==> config.mk <==
export PLATFORM = asap7
export DESIGN_NAME = log_capture_ctrl
export DESIGN_NICKNAME = d
export VERILOG_FILES = /design/src/rtl/log_capture_ctrl.sv
export SDC_FILE = /design/constraint.sdc
export NUM_CORES = 1
export LEC_CHECK = 0
export ABC_AREA = 0
export CORE_AREA = 2 2 14.9 15.1
export CORNER = WC
export CTS_CLUSTER_DIAMETER = 10
export DETAILED_ROUTE_END_ITERATION = 10
export DIE_AREA = 0 0 16.9 17.1
export DONT_BUFFER_PORTS = 1
export PLACE_DENSITY = 0.64
export SLEW_MARGIN = 40
export SYNTH_ARGS = -nofsm -noshare
export SYNTH_HDL_FRONTEND = slang
export SYNTH_SLANG_ARGS = --single-unit
==> constraint.sdc <==
# times in ps, capacitances in fF
create_clock -name clock -period 1085 [get_ports clock]
set_input_delay 217 -clock clock [delete_from_list [all_inputs] [get_ports clock]]
set_output_delay 217 -clock clock [all_outputs]
set_load 10 [all_outputs]
==> src/rtl/log_capture_ctrl.sv <==
`default_nettype none
// ============================================================================
// Module   : log_capture_ctrl
// Purpose  : Sequences the single-port log BRAM behind the DSP chain.
//            Arbitrates the RAM between decimated, optionally triggered
//            sample capture and micro read-back through the register file.
// Revision : 1.0 - initial release
// ============================================================================
module log_capture_ctrl #(
   parameter int NB_DATA  = 32,
   parameter int NB_ADDR  = 15,
   parameter int NB_DECIM = 4
) (
   input  logic                clock,
   input  logic                in_reset,
   input  logic                i_run,
   input  logic                i_trig_en,
   input  logic                i_trigger,
   input  logic                i_valid,
   input  logic [NB_DECIM-1:0] i_decim,
   input  logic [NB_DATA-1:0]  i_data,
   input  logic [NB_ADDR-1:0]  i_read_addr,
   output logic                o_ram_we,
   output logic [NB_ADDR-1:0]  o_ram_addr,
   output logic [NB_DATA-1:0]  o_ram_wdata,
   input  logic [NB_DATA-1:0]  i_ram_rdata,
   output logic [NB_DATA-1:0]  o_read_data,
   output logic                o_full,
   output logic                o_busy
);

   typedef enum logic [1:0] {
      ST_IDLE    = 2'd0,
      ST_ARMED   = 2'd1,
      ST_CAPTURE = 2'd2,
      ST_FULL    = 2'd3
   } state_t;

   localparam logic [NB_ADDR-1:0]  LAST_ADDR = '1;
   localparam logic [NB_ADDR-1:0]  PTR_ONE   = 1;
   localparam logic [NB_DECIM-1:0] DCNT_ONE  = 1;

   state_t               state, state_nx;
   logic                 run_d;
   logic [NB_ADDR-1:0]   ptr, ptr_nx;
   logic [NB_DECIM-1:0]  dcnt, dcnt_nx;
   logic                 we_nx;
   logic [NB_ADDR-1:0]   addr_nx;
   logic [NB_DATA-1:0]   wdata_nx;
   logic                 full_nx;
   logic                 busy_nx;
   logic                 do_write;
   logic                 rd_ok;
   logic                 rd_ok_d;

   // The RAM is free for read-back only in IDLE/FULL; the output register
   // updates only after a full cycle there so the RAM has seen the read address.
   assign rd_ok = (state == ST_IDLE) || (state == ST_FULL);

   // Next-state and next-output decode; a low i_run overrides everything.
   always_comb begin
      state_nx = state;
      ptr_nx   = ptr;
      dcnt_nx  = dcnt;
      we_nx    = 1'b0;
      addr_nx  = o_ram_addr;
      wdata_nx = o_ram_wdata;
      full_nx  = o_full;
      do_write = 1'b0;
      if (!i_run) begin
         state_nx = ST_IDLE;
         full_nx  = 1'b0;
         addr_nx  = i_read_addr;
      end else begin
         case (state)
            ST_IDLE: begin
               addr_nx = i_read_addr;
               if (!run_d) begin
                  ptr_nx   = '0;
                  dcnt_nx  = '0;
                  state_nx = ST_ARMED;
               end
            end
            ST_ARMED: begin
               if (!i_trig_en) begin
                  state_nx = ST_CAPTURE;
               end else if (i_trigger && i_valid) begin
                  // The trigger sample itself is the first one logged.
                  do_write = 1'b1;
                  state_nx = ST_CAPTURE;
               end
            end
            ST_CAPTURE: begin
               if (i_valid) begin
                  if (dcnt == '0) begin
                     do_write = 1'b1;
                  end else begin
                     dcnt_nx = dcnt - DCNT_ONE;
                  end
               end
            end
            default: begin
               addr_nx = i_read_addr;
            end
         endcase
      end
      if (do_write) begin
         we_nx    = 1'b1;
         addr_nx  = ptr;
         wdata_nx = i_data;
         dcnt_nx  = i_decim;
         if (ptr == LAST_ADDR) begin
            // Last word: stop here instead of wrapping the pointer.
            state_nx = ST_FULL;
            full_nx  = 1'b1;
         end else begin
            ptr_nx = ptr + PTR_ONE;
         end
      end
      busy_nx = (state_nx == ST_ARMED) || (state_nx == ST_CAPTURE);
   end

   // State, pointers and all registered outputs.
   always_ff @(posedge clock or negedge in_reset) begin
      if (!in_reset) begin
         state       <= ST_IDLE;
         run_d       <= 1'b0;
         ptr         <= '0;
         dcnt        <= '0;
         rd_ok_d     <= 1'b0;
         o_ram_we    <= 1'b0;
         o_ram_addr  <= '0;
         o_ram_wdata <= '0;
         o_read_data <= '0;
         o_full      <= 1'b0;
         o_busy      <= 1'b0;
      end else begin
         state       <= state_nx;
         run_d       <= i_run;
         ptr         <= ptr_nx;
         dcnt        <= dcnt_nx;
         rd_ok_d     <= rd_ok;
         o_ram_we    <= we_nx;
         o_ram_addr  <= addr_nx;
         o_ram_wdata <= wdata_nx;
         o_full      <= full_nx;
         o_busy      <= busy_nx;
         if (rd_ok && rd_ok_d) begin
            o_read_data <= i_ram_rdata;
         end
      end
   end

endmodule
`default_nettype wire

==> results.sh, run 1 <==
export IMPL_pre_cts_slack_ps=336.4
export IMPL_dp_hpwl_um=1344
export IMPL_holdBufCountCts=0
export IMPL_cpPeakStageDelay_ps=139
export IMPL_avgRoutedWirePerCell_um=2.404
export IMPL_ios=171
export IMPL_finalCritPeriodShare_pct=63.17
export IMPL_cts_setup_buffers=0
export IMPL_m3_usage_pct=12.62
export IMPL_grt_pass1_wl_um=2630
export IMPL_grt_busiest_layer="M2"
export IMPL_yosysWarningCount=1
export IMPL_start_util_pct=47.02
export IMPL_setup_worst_path_end_class="flip-flop"
export IMPL_hp_class="in2async"
export IMPL_finalCriticalPeriod_ps=685.4
export IMPL_cts_root_buffer="BUFx4"
export IMPL_multiInputGateArea_um2=28.84
export IMPL_wl_m2_um=597
export IMPL_worst_pin_slew_ps=177.9
export IMPL_via_count=5160
export IMPL_first_pass_iters=4
export IMPL_cts_resized=0
export IMPL_status="completed"
export IMPL_ys_types=36
export IMPL_ant_nets=0
export IMPL_wl_m3_um=736
export IMPL_hold_viol=0
export IMPL_synth_seq_cells=105
export IMPL_avgSynthCellArea_um2=0.1433
export IMPL_critPathMaxFanout=50
export IMPL_overflow=0
export IMPL_place_congestion=0.5675
export IMPL_final_setup_tns_ps=0
export IMPL_clk_pin_slew_ps=43
export IMPL_dieHeight_um=17.10
export IMPL_final_seq_area_um2=39.80
export IMPL_leakagePower_uw=0.7487
export IMPL_path_cells="NAND3x1, OR5x1, AO21x2, BUFx6f, BUFx6f, INVx4, AO22x1, XOR2x1"
export IMPL_rsz0062_at_grt="false"
export IMPL_drive_above_1_share_pct=15.37
export IMPL_grt_use_total_pct=7.143
export IMPL_drc=0
export IMPL_grtUsagem4_pct=3.934
export IMPL_routed_wl_um=1743
export IMPL_cp_common_cell="BUFx6f"
export IMPL_worstPathRequired_ps=1157
export IMPL_ir_drop_mv=0.9222
export IMPL_fp_dieArea_um2=289.0
export IMPL_synth_area_um2=76.37
export IMPL_relSlewSlack_pct=44.39
export IMPL_cts_buffer_depth=2
export IMPL_slowest_stage="OR5x1"
export IMPL_grt_max_degree=106
export IMPL_die_width_um=16.90
export IMPL_cts_tree="done"
export IMPL_clkSinkCount=105
export IMPL_wl_m4_um=266
export IMPL_powerDensity_mw_per_mm2=3908
export IMPL_yosysSeqAreaShare_pct=52.12
export IMPL_area_growth_pct=9.737
export IMPL_worstPathArrival_ps=758
export IMPL_diodes=0
export IMPL_fp_row_count=47
export IMPL_viasPerCell=7.117
export IMPL_slew_violations=0
export IMPL_core_region_area_um2=162.4
export IMPL_htree_levels=3
export IMPL_grt_pass1_vias=4684
export IMPL_critical_path_class="reg2reg"
export IMPL_first_iter_violations=143
export IMPL_layout_common_cells="DFFASRHQNx1, TIEHIx1, INVx1"
export IMPL_cts_buffers=9
export IMPL_nNetsFinal=715
export IMPL_syn_inst=533
export IMPL_max_cap_violations=0
export IMPL_fmax_mhz=1459
export IMPL_fillers=838
export IMPL_clock_latency_ps=96
export IMPL_portBuffers=0
export IMPL_worstSetupStartpointType="flip-flop"
export IMPL_layout_setup_ws_ps=399.6
export IMPL_setup_viol=0
export IMPL_skew_ps=6.599
export IMPL_use_m2_pct=14.95
-- path summary, 6_finish.rpt --
check,start,to,slack (ps),cells past startpoint
min,in_reset,o_read_data[10]$_DFFE_PN0P_,81,0
max reg2reg,dcnt[0]$_DFFE_PN0P_,o_busy$_DFF_PN0_,400,8
max,dcnt[0]$_DFFE_PN0P_,o_busy$_DFF_PN0_,400,8
min reg2reg,ptr[4]$_DFF_PN0_,ptr[4]$_DFF_PN0_,99,1
min in group clock,i_run,run_d$_DFF_PN0_,91,0
max in group asynchronous,in_reset,o_ram_wdata[28]$_DFFE_PN0P_,963,0
-- metal layers --
metal | part of all wire, % | vias up
M7 | 0 | -
M6 | 0 | 0
M5 | 8.2 | 0
M4 | 15 | 115
M3 | 42 | 420
M2 | 34 | 2790
M1 | - | 1835
-- logic make-up (layout without fill, tap and decap cells) --
kind of cell	after synthesis	in the layout	synth area share, %
XOR/XNOR	6	6	1.279
flip-flops	105	105	52.12
other	1	105	0.05727
AND/OR/NAND/NOR	145	145	17.24
buffers and inverters	137	131	10.06
AO/OA/AOI/OAI	139	139	19.24
-- through the flow --
stage               utilization (%)  instances  cell area (um^2)  hold slack (ps)  power (uW)
detailed placement            50.54        709             82.09            99.51       282.9
global placement              49.63        697             80.60            99.14       278.8
finish                        51.60        725             83.81            81.33       327.5
CTS                           51.60        725             83.81            77.70       330.7
floorplan                         -        637             80.92            93.53       271.0
global route                  51.60        725             83.81            71.36       338.3
-- report_power, final --
group / switching (uW) / internal [uW] / total (uW) / leakage [uW]
combinational: 126 / 30.6 / 157 / 0.483
sequential: 11.7 / 110 / 122 / 0.237
clock: 28.2 / 19.8 / 48.1 / 0.0289
total: 166 / 161 / 328 / 0.749
-- layout make-up --
cell class              instances  share of cell area (%)
flip-flops and latches        105                   47.49
repair buffers                 14                   1.966
well taps                      94                   3.271
tie cells                     105                   5.480
clock buffers                  13                   1.722
clock inverters                 3                  0.3305
multi-input cells             290                   34.41
inverters                     101                   5.324
-- worst max-delay path, delay by kind of cell, from the launching register on --
family	cells	cell delay [ps]
DFF	1	137
buffers and inverters	3	144
xor gates and xnor gates	1	36
and+or+nand+nor	2	168
AOI/OAI and AO/OA	2	159
-- state kept, by name, summed over array words and instances (netlist names) --
register and count:
o_ram_we 1, o_full 1, state 2, dcnt 4
o_ram_wdata 32, ptr 15, rd_ok_d 1, run_d 1
o_busy 1, o_read_data 32, o_ram_addr 15
-- synthesized netlist by cell type --
cell / n / share of area (%)
NOR3x1: 1 / 0.21
AO31x2: 1 / 0.31
DFFASRHQNx1: 105 / 52
OAI22x1: 1 / 0.19
INVx1: 100 / 5.7
XOR2x1: 1 / 0.23
NOR2x1: 47 / 5.4
OR3x1: 10 / 1.1
OR4x1: 6 / 0.80
AOI21x1: 3 / 0.46
AO32x1: 18 / 2.7
BUFx6f: 2 / 0.38
AO21x1: 75 / 8.6
NAND3x1: 1 / 0.21
NAND2x1: 6 / 0.69
AND4x1: 5 / 0.67
AO21x2: 3 / 0.40
OR5x1: 3 / 0.46
OA31x2: 1 / 0.29
AND2x2: 42 / 4.8
AO33x2: 1 / 0.19
AND5x1: 3 / 0.46
BUFx12f: 2 / 0.69
AND3x1: 18 / 2.1
XOR2x2: 1 / 0.21
BUFx2: 27 / 2.6
OAI21x1: 7 / 1.1
BUFx3: 5 / 0.57
OA21x2: 7 / 0.94
TIEHIx1: 1 / 0.057
AO22x1: 1 / 0.17
OA211x2: 3 / 0.46
INVx4: 1 / 0.11
XNOR2x2: 4 / 0.84
AO221x1: 18 / 3.4
OR2x2: 3 / 0.34
(Power assumes the default switching activity.)
==> run 2: changes to the inputs <==
==> constraint.sdc (replaced) <==
# times in ps, capacitances in fF
create_clock -name clock -period 640 [get_ports clock]
set_input_delay 128 -clock clock [delete_from_list [all_inputs] [get_ports clock]]
set_output_delay 128 -clock clock [all_outputs]
set_load 10 [all_outputs]
==> run 2 against run 1 <==
Effect of this change: final cell count rose by 0.14%; hold slack lost 58 ps; die area stayed put; non-clock buffer count rose by 1; clock-buffer cell count is 2 lower; sequential power grew 69%; flip-flop and latch count unchanged; power is 71% higher; largest cell class unchanged; largest power group unchanged.
==> results.sh, run 2 (synthesis results as in run 1) <==
export IMPL_finalCriticalPeriod_ps=556.4
export IMPL_dieHeight_um=17.10
export IMPL_reg_top3="o_ram_wdata: 32 flops, o_read_data: 32 flops"
export IMPL_pre_cts_slack_ps=95.00
export IMPL_fin_area_um2=84.20
export IMPL_slew_violations=0
export IMPL_slowest_stage="DFFASRHQNx1"
export IMPL_rsz0062_at_grt="false"
export IMPL_area_growth_pct=10.25
export IMPL_htree_levels=3
export IMPL_drive_above_1_share_pct=15.51
export IMPL_fp_dieArea_um2=289.0
export IMPL_grt_use_total_pct=7.190
export IMPL_routed_wl_um=1743
export IMPL_leakagePower_uw=0.7530
export IMPL_viasPerCell=7.154
export IMPL_first_pass_iters=3
export IMPL_critPathMaxFanout=11
export IMPL_ios=171
export IMPL_dpl_instance_area_um2=81.27
export IMPL_fmax_mhz=1797
export IMPL_ir_drop_mv=1.642
export IMPL_finalCritPeriodShare_pct=86.94
export IMPL_setup_worst_path_end_class="flip-flop"
export IMPL_worstPathArrival_ps=626
export IMPL_grt_pass1_vias=4670
export IMPL_fp_row_count=47
export IMPL_nNetsFinal=716
export IMPL_layout_common_cells="DFFASRHQNx1, TIEHIx1, INVx1"
export IMPL_first_iter_violations=170
export IMPL_grt_pass1_wl_um=2680
export IMPL_cts_tree="done"
export IMPL_skew_ps=7.735
export IMPL_core_region_area_um2=162.4
export IMPL_setup_viol=0
export IMPL_clock_latency_ps=98
export IMPL_drc=0
export IMPL_cpPeakStageDelay_ps=125
export IMPL_path_cells="OR5x1, OR3x1, OR4x1, NAND2x1, OA211x2"
export IMPL_dp_hpwl_um=1286
export IMPL_clk_pin_slew_ps=45
export IMPL_critical_path_class="reg2reg"
export IMPL_hold_viol=0
export IMPL_layout_setup_ws_ps=83.57
export IMPL_cts_buffers=9
export IMPL_overflow=0
export IMPL_hp_class="in2async"
export IMPL_start_util_pct=47.02
export IMPL_portBuffers=0
export IMPL_relSlewSlack_pct=43.89
export IMPL_ant_nets=0
export IMPL_place_congestion=0.5833
export IMPL_grt_max_degree=106
export IMPL_cts_buffer_depth=2
export IMPL_avgRoutedWirePerCell_um=2.401
export IMPL_worstPathRequired_ps=710
export IMPL_diodes=0
export IMPL_cts_root_buffer="BUFx4"
export IMPL_worst_pin_slew_ps=179.5
export IMPL_final_setup_tns_ps=0
export IMPL_status="completed"
export IMPL_max_cap_violations=0
export IMPL_die_width_um=16.90
export IMPL_clkSinkCount=105
export IMPL_via_count=5194
export IMPL_worstSetupStartpointType="flip-flop"
export IMPL_fillers=848
export IMPL_powerDensity_mw_per_mm2=6634
==> run 2: critical path, delay by kind of cell, from the launching register on <==
family | cells | cell delay (ps)
DFF | 1 | 125
AOI/OAI and AO/OA | 1 | 52
and+or+nand+nor | 4 | 351
==> run 2: power by group <==
part / internal, uW / total (uW) / switching, uW
logic: 51.3 / 268 / 217
registers: 187 / 206 / 19.5
clock network: 32.7 / 83.8 / 51.1
==> run 2: routing by layer <==
layer / global-route usage (%) / routed length (um) / vias to the layer above / share of wire (%)
M1: - / - / 1836 / -
M4: 4.329 / 277 / 100 / 16
M5: 4.109 / 144 / 2 / 8.3
M7: 0 / 0 / - / 0
M2: 15.68 / 607 / 2833 / 35
M3: 11.89 / 713 / 423 / 41
M6: 0 / 0 / 0 / 0
==> run 2: timing repair <==
| item | 4_1_cts | 5_1_grt |
|---|---|---|
| setup buffers | 0 | 0 |
| hold endpoints to repair | 106 | 0 |
| hold buffers | 2 | 0 |
==> run 2: layout make-up <==
cell class / count / area [um^2] / area share (%)
clock buffers: 11 / 1.298 / 1.541
clock inverters: 5 / 0.4520 / 0.5368
multi-input cells: 290 / 28.84 / 34.25
flip-flops and latches: 105 / 39.80 / 47.27
well taps: 94 / 2.741 / 3.255
repair buffers: 15 / 2.012 / 2.390
tie cells: 105 / 4.593 / 5.455
inverters: 101 / 4.461 / 5.299
==> run 2: final timing paths <==
kind | startpoint | to | slack [ps] | depth (start not counted)
setup / recovery | ptr[4]$_DFF_PN0_ | ptr[6]$_DFF_PN0_ | 84 | 5
hold / removal | in_reset | o_read_data[10]$_DFFE_PN0P_ | 23 | 1
hold reg to reg | ptr[4]$_DFF_PN0_ | ptr[4]$_DFF_PN0_ | 101 | 1
setup reg to reg | ptr[4]$_DFF_PN0_ | ptr[6]$_DFF_PN0_ | 84 | 5
max in group asynchronous | in_reset | o_ram_wdata[13]$_DFFE_PN0P_ | 514 | 2
min in group clock | i_run | run_d$_DFF_PN0_ | 28 | 1
==> run 2: through the flow <==
step / utilization, % / hold slack [ps] / cells / power, uW
4_1_cts: 51.27 / 22.70 / 722 / 562.0
5_1_grt: 51.84 / 14.87 / 726 / 576.7
2_1_floorplan: - / 93.53 / 637 / 458.8
3_5_place_dp: 50.04 / 100.6 / 704 / 475.9
6_report: 51.84 / 23.06 / 726 / 558.5
3_3_place_gp: 50.04 / 97.14 / 704 / 474.1
==> run 3: changes to the inputs <==
--- a/config.mk
+++ b/config.mk
@@ -6,11 +6,11 @@
 export NUM_CORES = 1
 export LEC_CHECK = 0
 export ABC_AREA = 0
-export CORE_AREA = 2 2 14.9 15.1
+export CORE_AREA = 0.5 0.5 13.4 13.6
 export CORNER = WC
 export CTS_CLUSTER_DIAMETER = 10
 export DETAILED_ROUTE_END_ITERATION = 10
-export DIE_AREA = 0 0 16.9 17.1
+export DIE_AREA = 0 0 13.9 14.1
 export DONT_BUFFER_PORTS = 1
 export PLACE_DENSITY = 0.64
 export SLEW_MARGIN = 40
==> run 3 against run 2 <==
Effect of this change: utilization shrank 1.3 points; hold slack gained 2.1 ps; power shrank 1.2%; largest power group unchanged.
==> results.sh, run 3 (synthesis results as in run 1) <==
export IMPL_portBuffers=0
export IMPL_dp_hpwl_um=1032
export IMPL_critical_path_class="reg2reg"
export IMPL_ir_drop_mv=1.586
export IMPL_overflow=0
export IMPL_grt_pass1_vias=4597
export IMPL_powerDensity_mw_per_mm2=6554
export IMPL_die_width_um=13.90
export IMPL_ios=171
export IMPL_hold_viol=0
export IMPL_via_count=5102
export IMPL_skew_ps=7.478
export IMPL_worstPathRequired_ps=709
export IMPL_finalCriticalPeriod_ps=554.8
export IMPL_fmax_mhz=1802
export IMPL_htree_levels=3
export IMPL_setup_worst_path_end_class="flip-flop"
export IMPL_routed_wl_um=1448
export IMPL_drive_above_1_share_pct=15.51
export IMPL_drc=0
export IMPL_critPathMaxFanout=11
export IMPL_grt_max_degree=106
export IMPL_multiInputGateArea_um2=28.84
export IMPL_final_seq_area_um2=39.80
export IMPL_max_cap_violations=0
export IMPL_cts_buffer_depth=2
export IMPL_dieHeight_um=14.10
export IMPL_first_pass_iters=6
export IMPL_place_congestion=0.6109
export IMPL_first_iter_violations=166
export IMPL_area_growth_pct=10.19
export IMPL_cts_buffers=9
export IMPL_fp_row_count=48
export IMPL_final_setup_tns_ps=0
export IMPL_clkSinkCount=105
export IMPL_layout_common_cells="DFFASRHQNx1, TIEHIx1, INVx1"
export IMPL_leakagePower_uw=0.7526
export IMPL_cts_setup_buffers=0
export IMPL_status="completed"
export IMPL_clock_latency_ps=97
export IMPL_finalCritPeriodShare_pct=86.69
export IMPL_worstSetupStartpointType="flip-flop"
export IMPL_diodes=0
export IMPL_hp_class="in2async"
export IMPL_core_region_area_um2=166.6
export IMPL_rsz0062_at_grt="false"
export IMPL_viasPerCell=7.008
export IMPL_start_util_pct=45.85
export IMPL_ant_nets=0
export IMPL_fillers=849
export IMPL_avgRoutedWirePerCell_um=1.989
export IMPL_relSlewSlack_pct=45.12
export IMPL_power_uw=551.6
export IMPL_worstPathArrival_ps=623
export IMPL_fp_dieArea_um2=196.0
export IMPL_grt_pass1_wl_um=2244
export IMPL_cts_root_buffer="BUFx4"
export IMPL_holdBufCountCts=2
export IMPL_cts_tree="done"
export IMPL_grt_use_total_pct=8.882
export IMPL_setup_viol=0
export IMPL_nNetsFinal=716
export IMPL_slew_violations=0
export IMPL_clk_pin_slew_ps=45
export IMPL_reg_top3="o_ram_wdata: 32 flops, o_read_data: 32 flops"
export IMPL_worst_pin_slew_ps=175.6
run 3: cell types whose count changed in the layout (fill, tap and decap cells not counted):
cell	delta
BUFx2	+2
INVx3	-2
BUFx10	-1
BUFx16f	+1
BUFx24	-1
BUFx3	-1
BUFx6f	+1
BUFx8	+1
INVx4	+1
INVx5	-1
run 3: critical path, stage by stage (launching register included):
cell	delay, ps
DFFASRHQNx1	123
OR5x1	113
OR3x1	70
OR4x1	110
NAND2x1	56
OA211x2	53
run 3: path summary, 6_finish.rpt:
path | start | end | slack, ps | depth (start not counted)
min | in_reset | o_read_data[17]$_DFFE_PN0P_ | 25 | 1
min in group clock | i_ram_rdata[23] | o_read_data[23]$_DFFE_PN0P_ | 28 | 1
max in group asynchronous | in_reset | o_ram_wdata[12]$_DFFE_PN0P_ | 505 | 2
min reg2reg | ptr[4]$_DFF_PN0_ | ptr[4]$_DFF_PN0_ | 99 | 1
max | ptr[4]$_DFF_PN0_ | ptr[6]$_DFF_PN0_ | 85 | 5
max reg2reg | ptr[4]$_DFF_PN0_ | ptr[6]$_DFF_PN0_ | 85 | 5
run 3: through the flow:
stage | setup WS (ps) | area, um^2 | util, % | hold slack, ps | std cells
finish | 85.17 | 84.16 | 50.53 | 25.12 | 728
global route | 74.52 | 84.16 | 50.53 | 17.39 | 728
CTS | 89.92 | 83.05 | 49.86 | 23.67 | 722
detailed placement | 95.27 | 81.09 | 48.69 | 100.1 | 704
global placement | 106.4 | 81.09 | 48.69 | 97.54 | 704
floorplan | 154.2 | 80.92 | - | 93.53 | 637
run 3: layout make-up:
type / count / area share [%]
Clock inverter: 3 / 0.3465
Multi-Input combinational cell: 290 / 34.27
Clock buffer: 13 / 1.681
Tie cell: 105 / 5.457
Inverter: 101 / 5.301
Timing Repair Buffer: 15 / 2.322
Tap cell: 96 / 3.326
Sequential cell: 105 / 47.30
run 3: routing by layer:
layer  part of all wire, %  vias up  wire (um)  global-route usage [%]
M7                       0        -          0                       0
M2                      35     2739        511                   20.22
M1                       -     1836          -                       -
M6                       0        0          0                       0
M5                     6.9        0        100                   3.916
M3                      44      424        643                   16.64
M4                      13      103        192                   3.260
run 3: power by group:
group | total (uW) | leakage, uW | switching, uW | internal [uW]
Combinational | 264 | 0.488 | 213 | 50.3
Clock | 81.0 | 0.0283 | 48.3 | 32.7
Sequential | 206 | 0.237 | 19.5 | 187
Total | 552 | 0.753 | 281 | 270
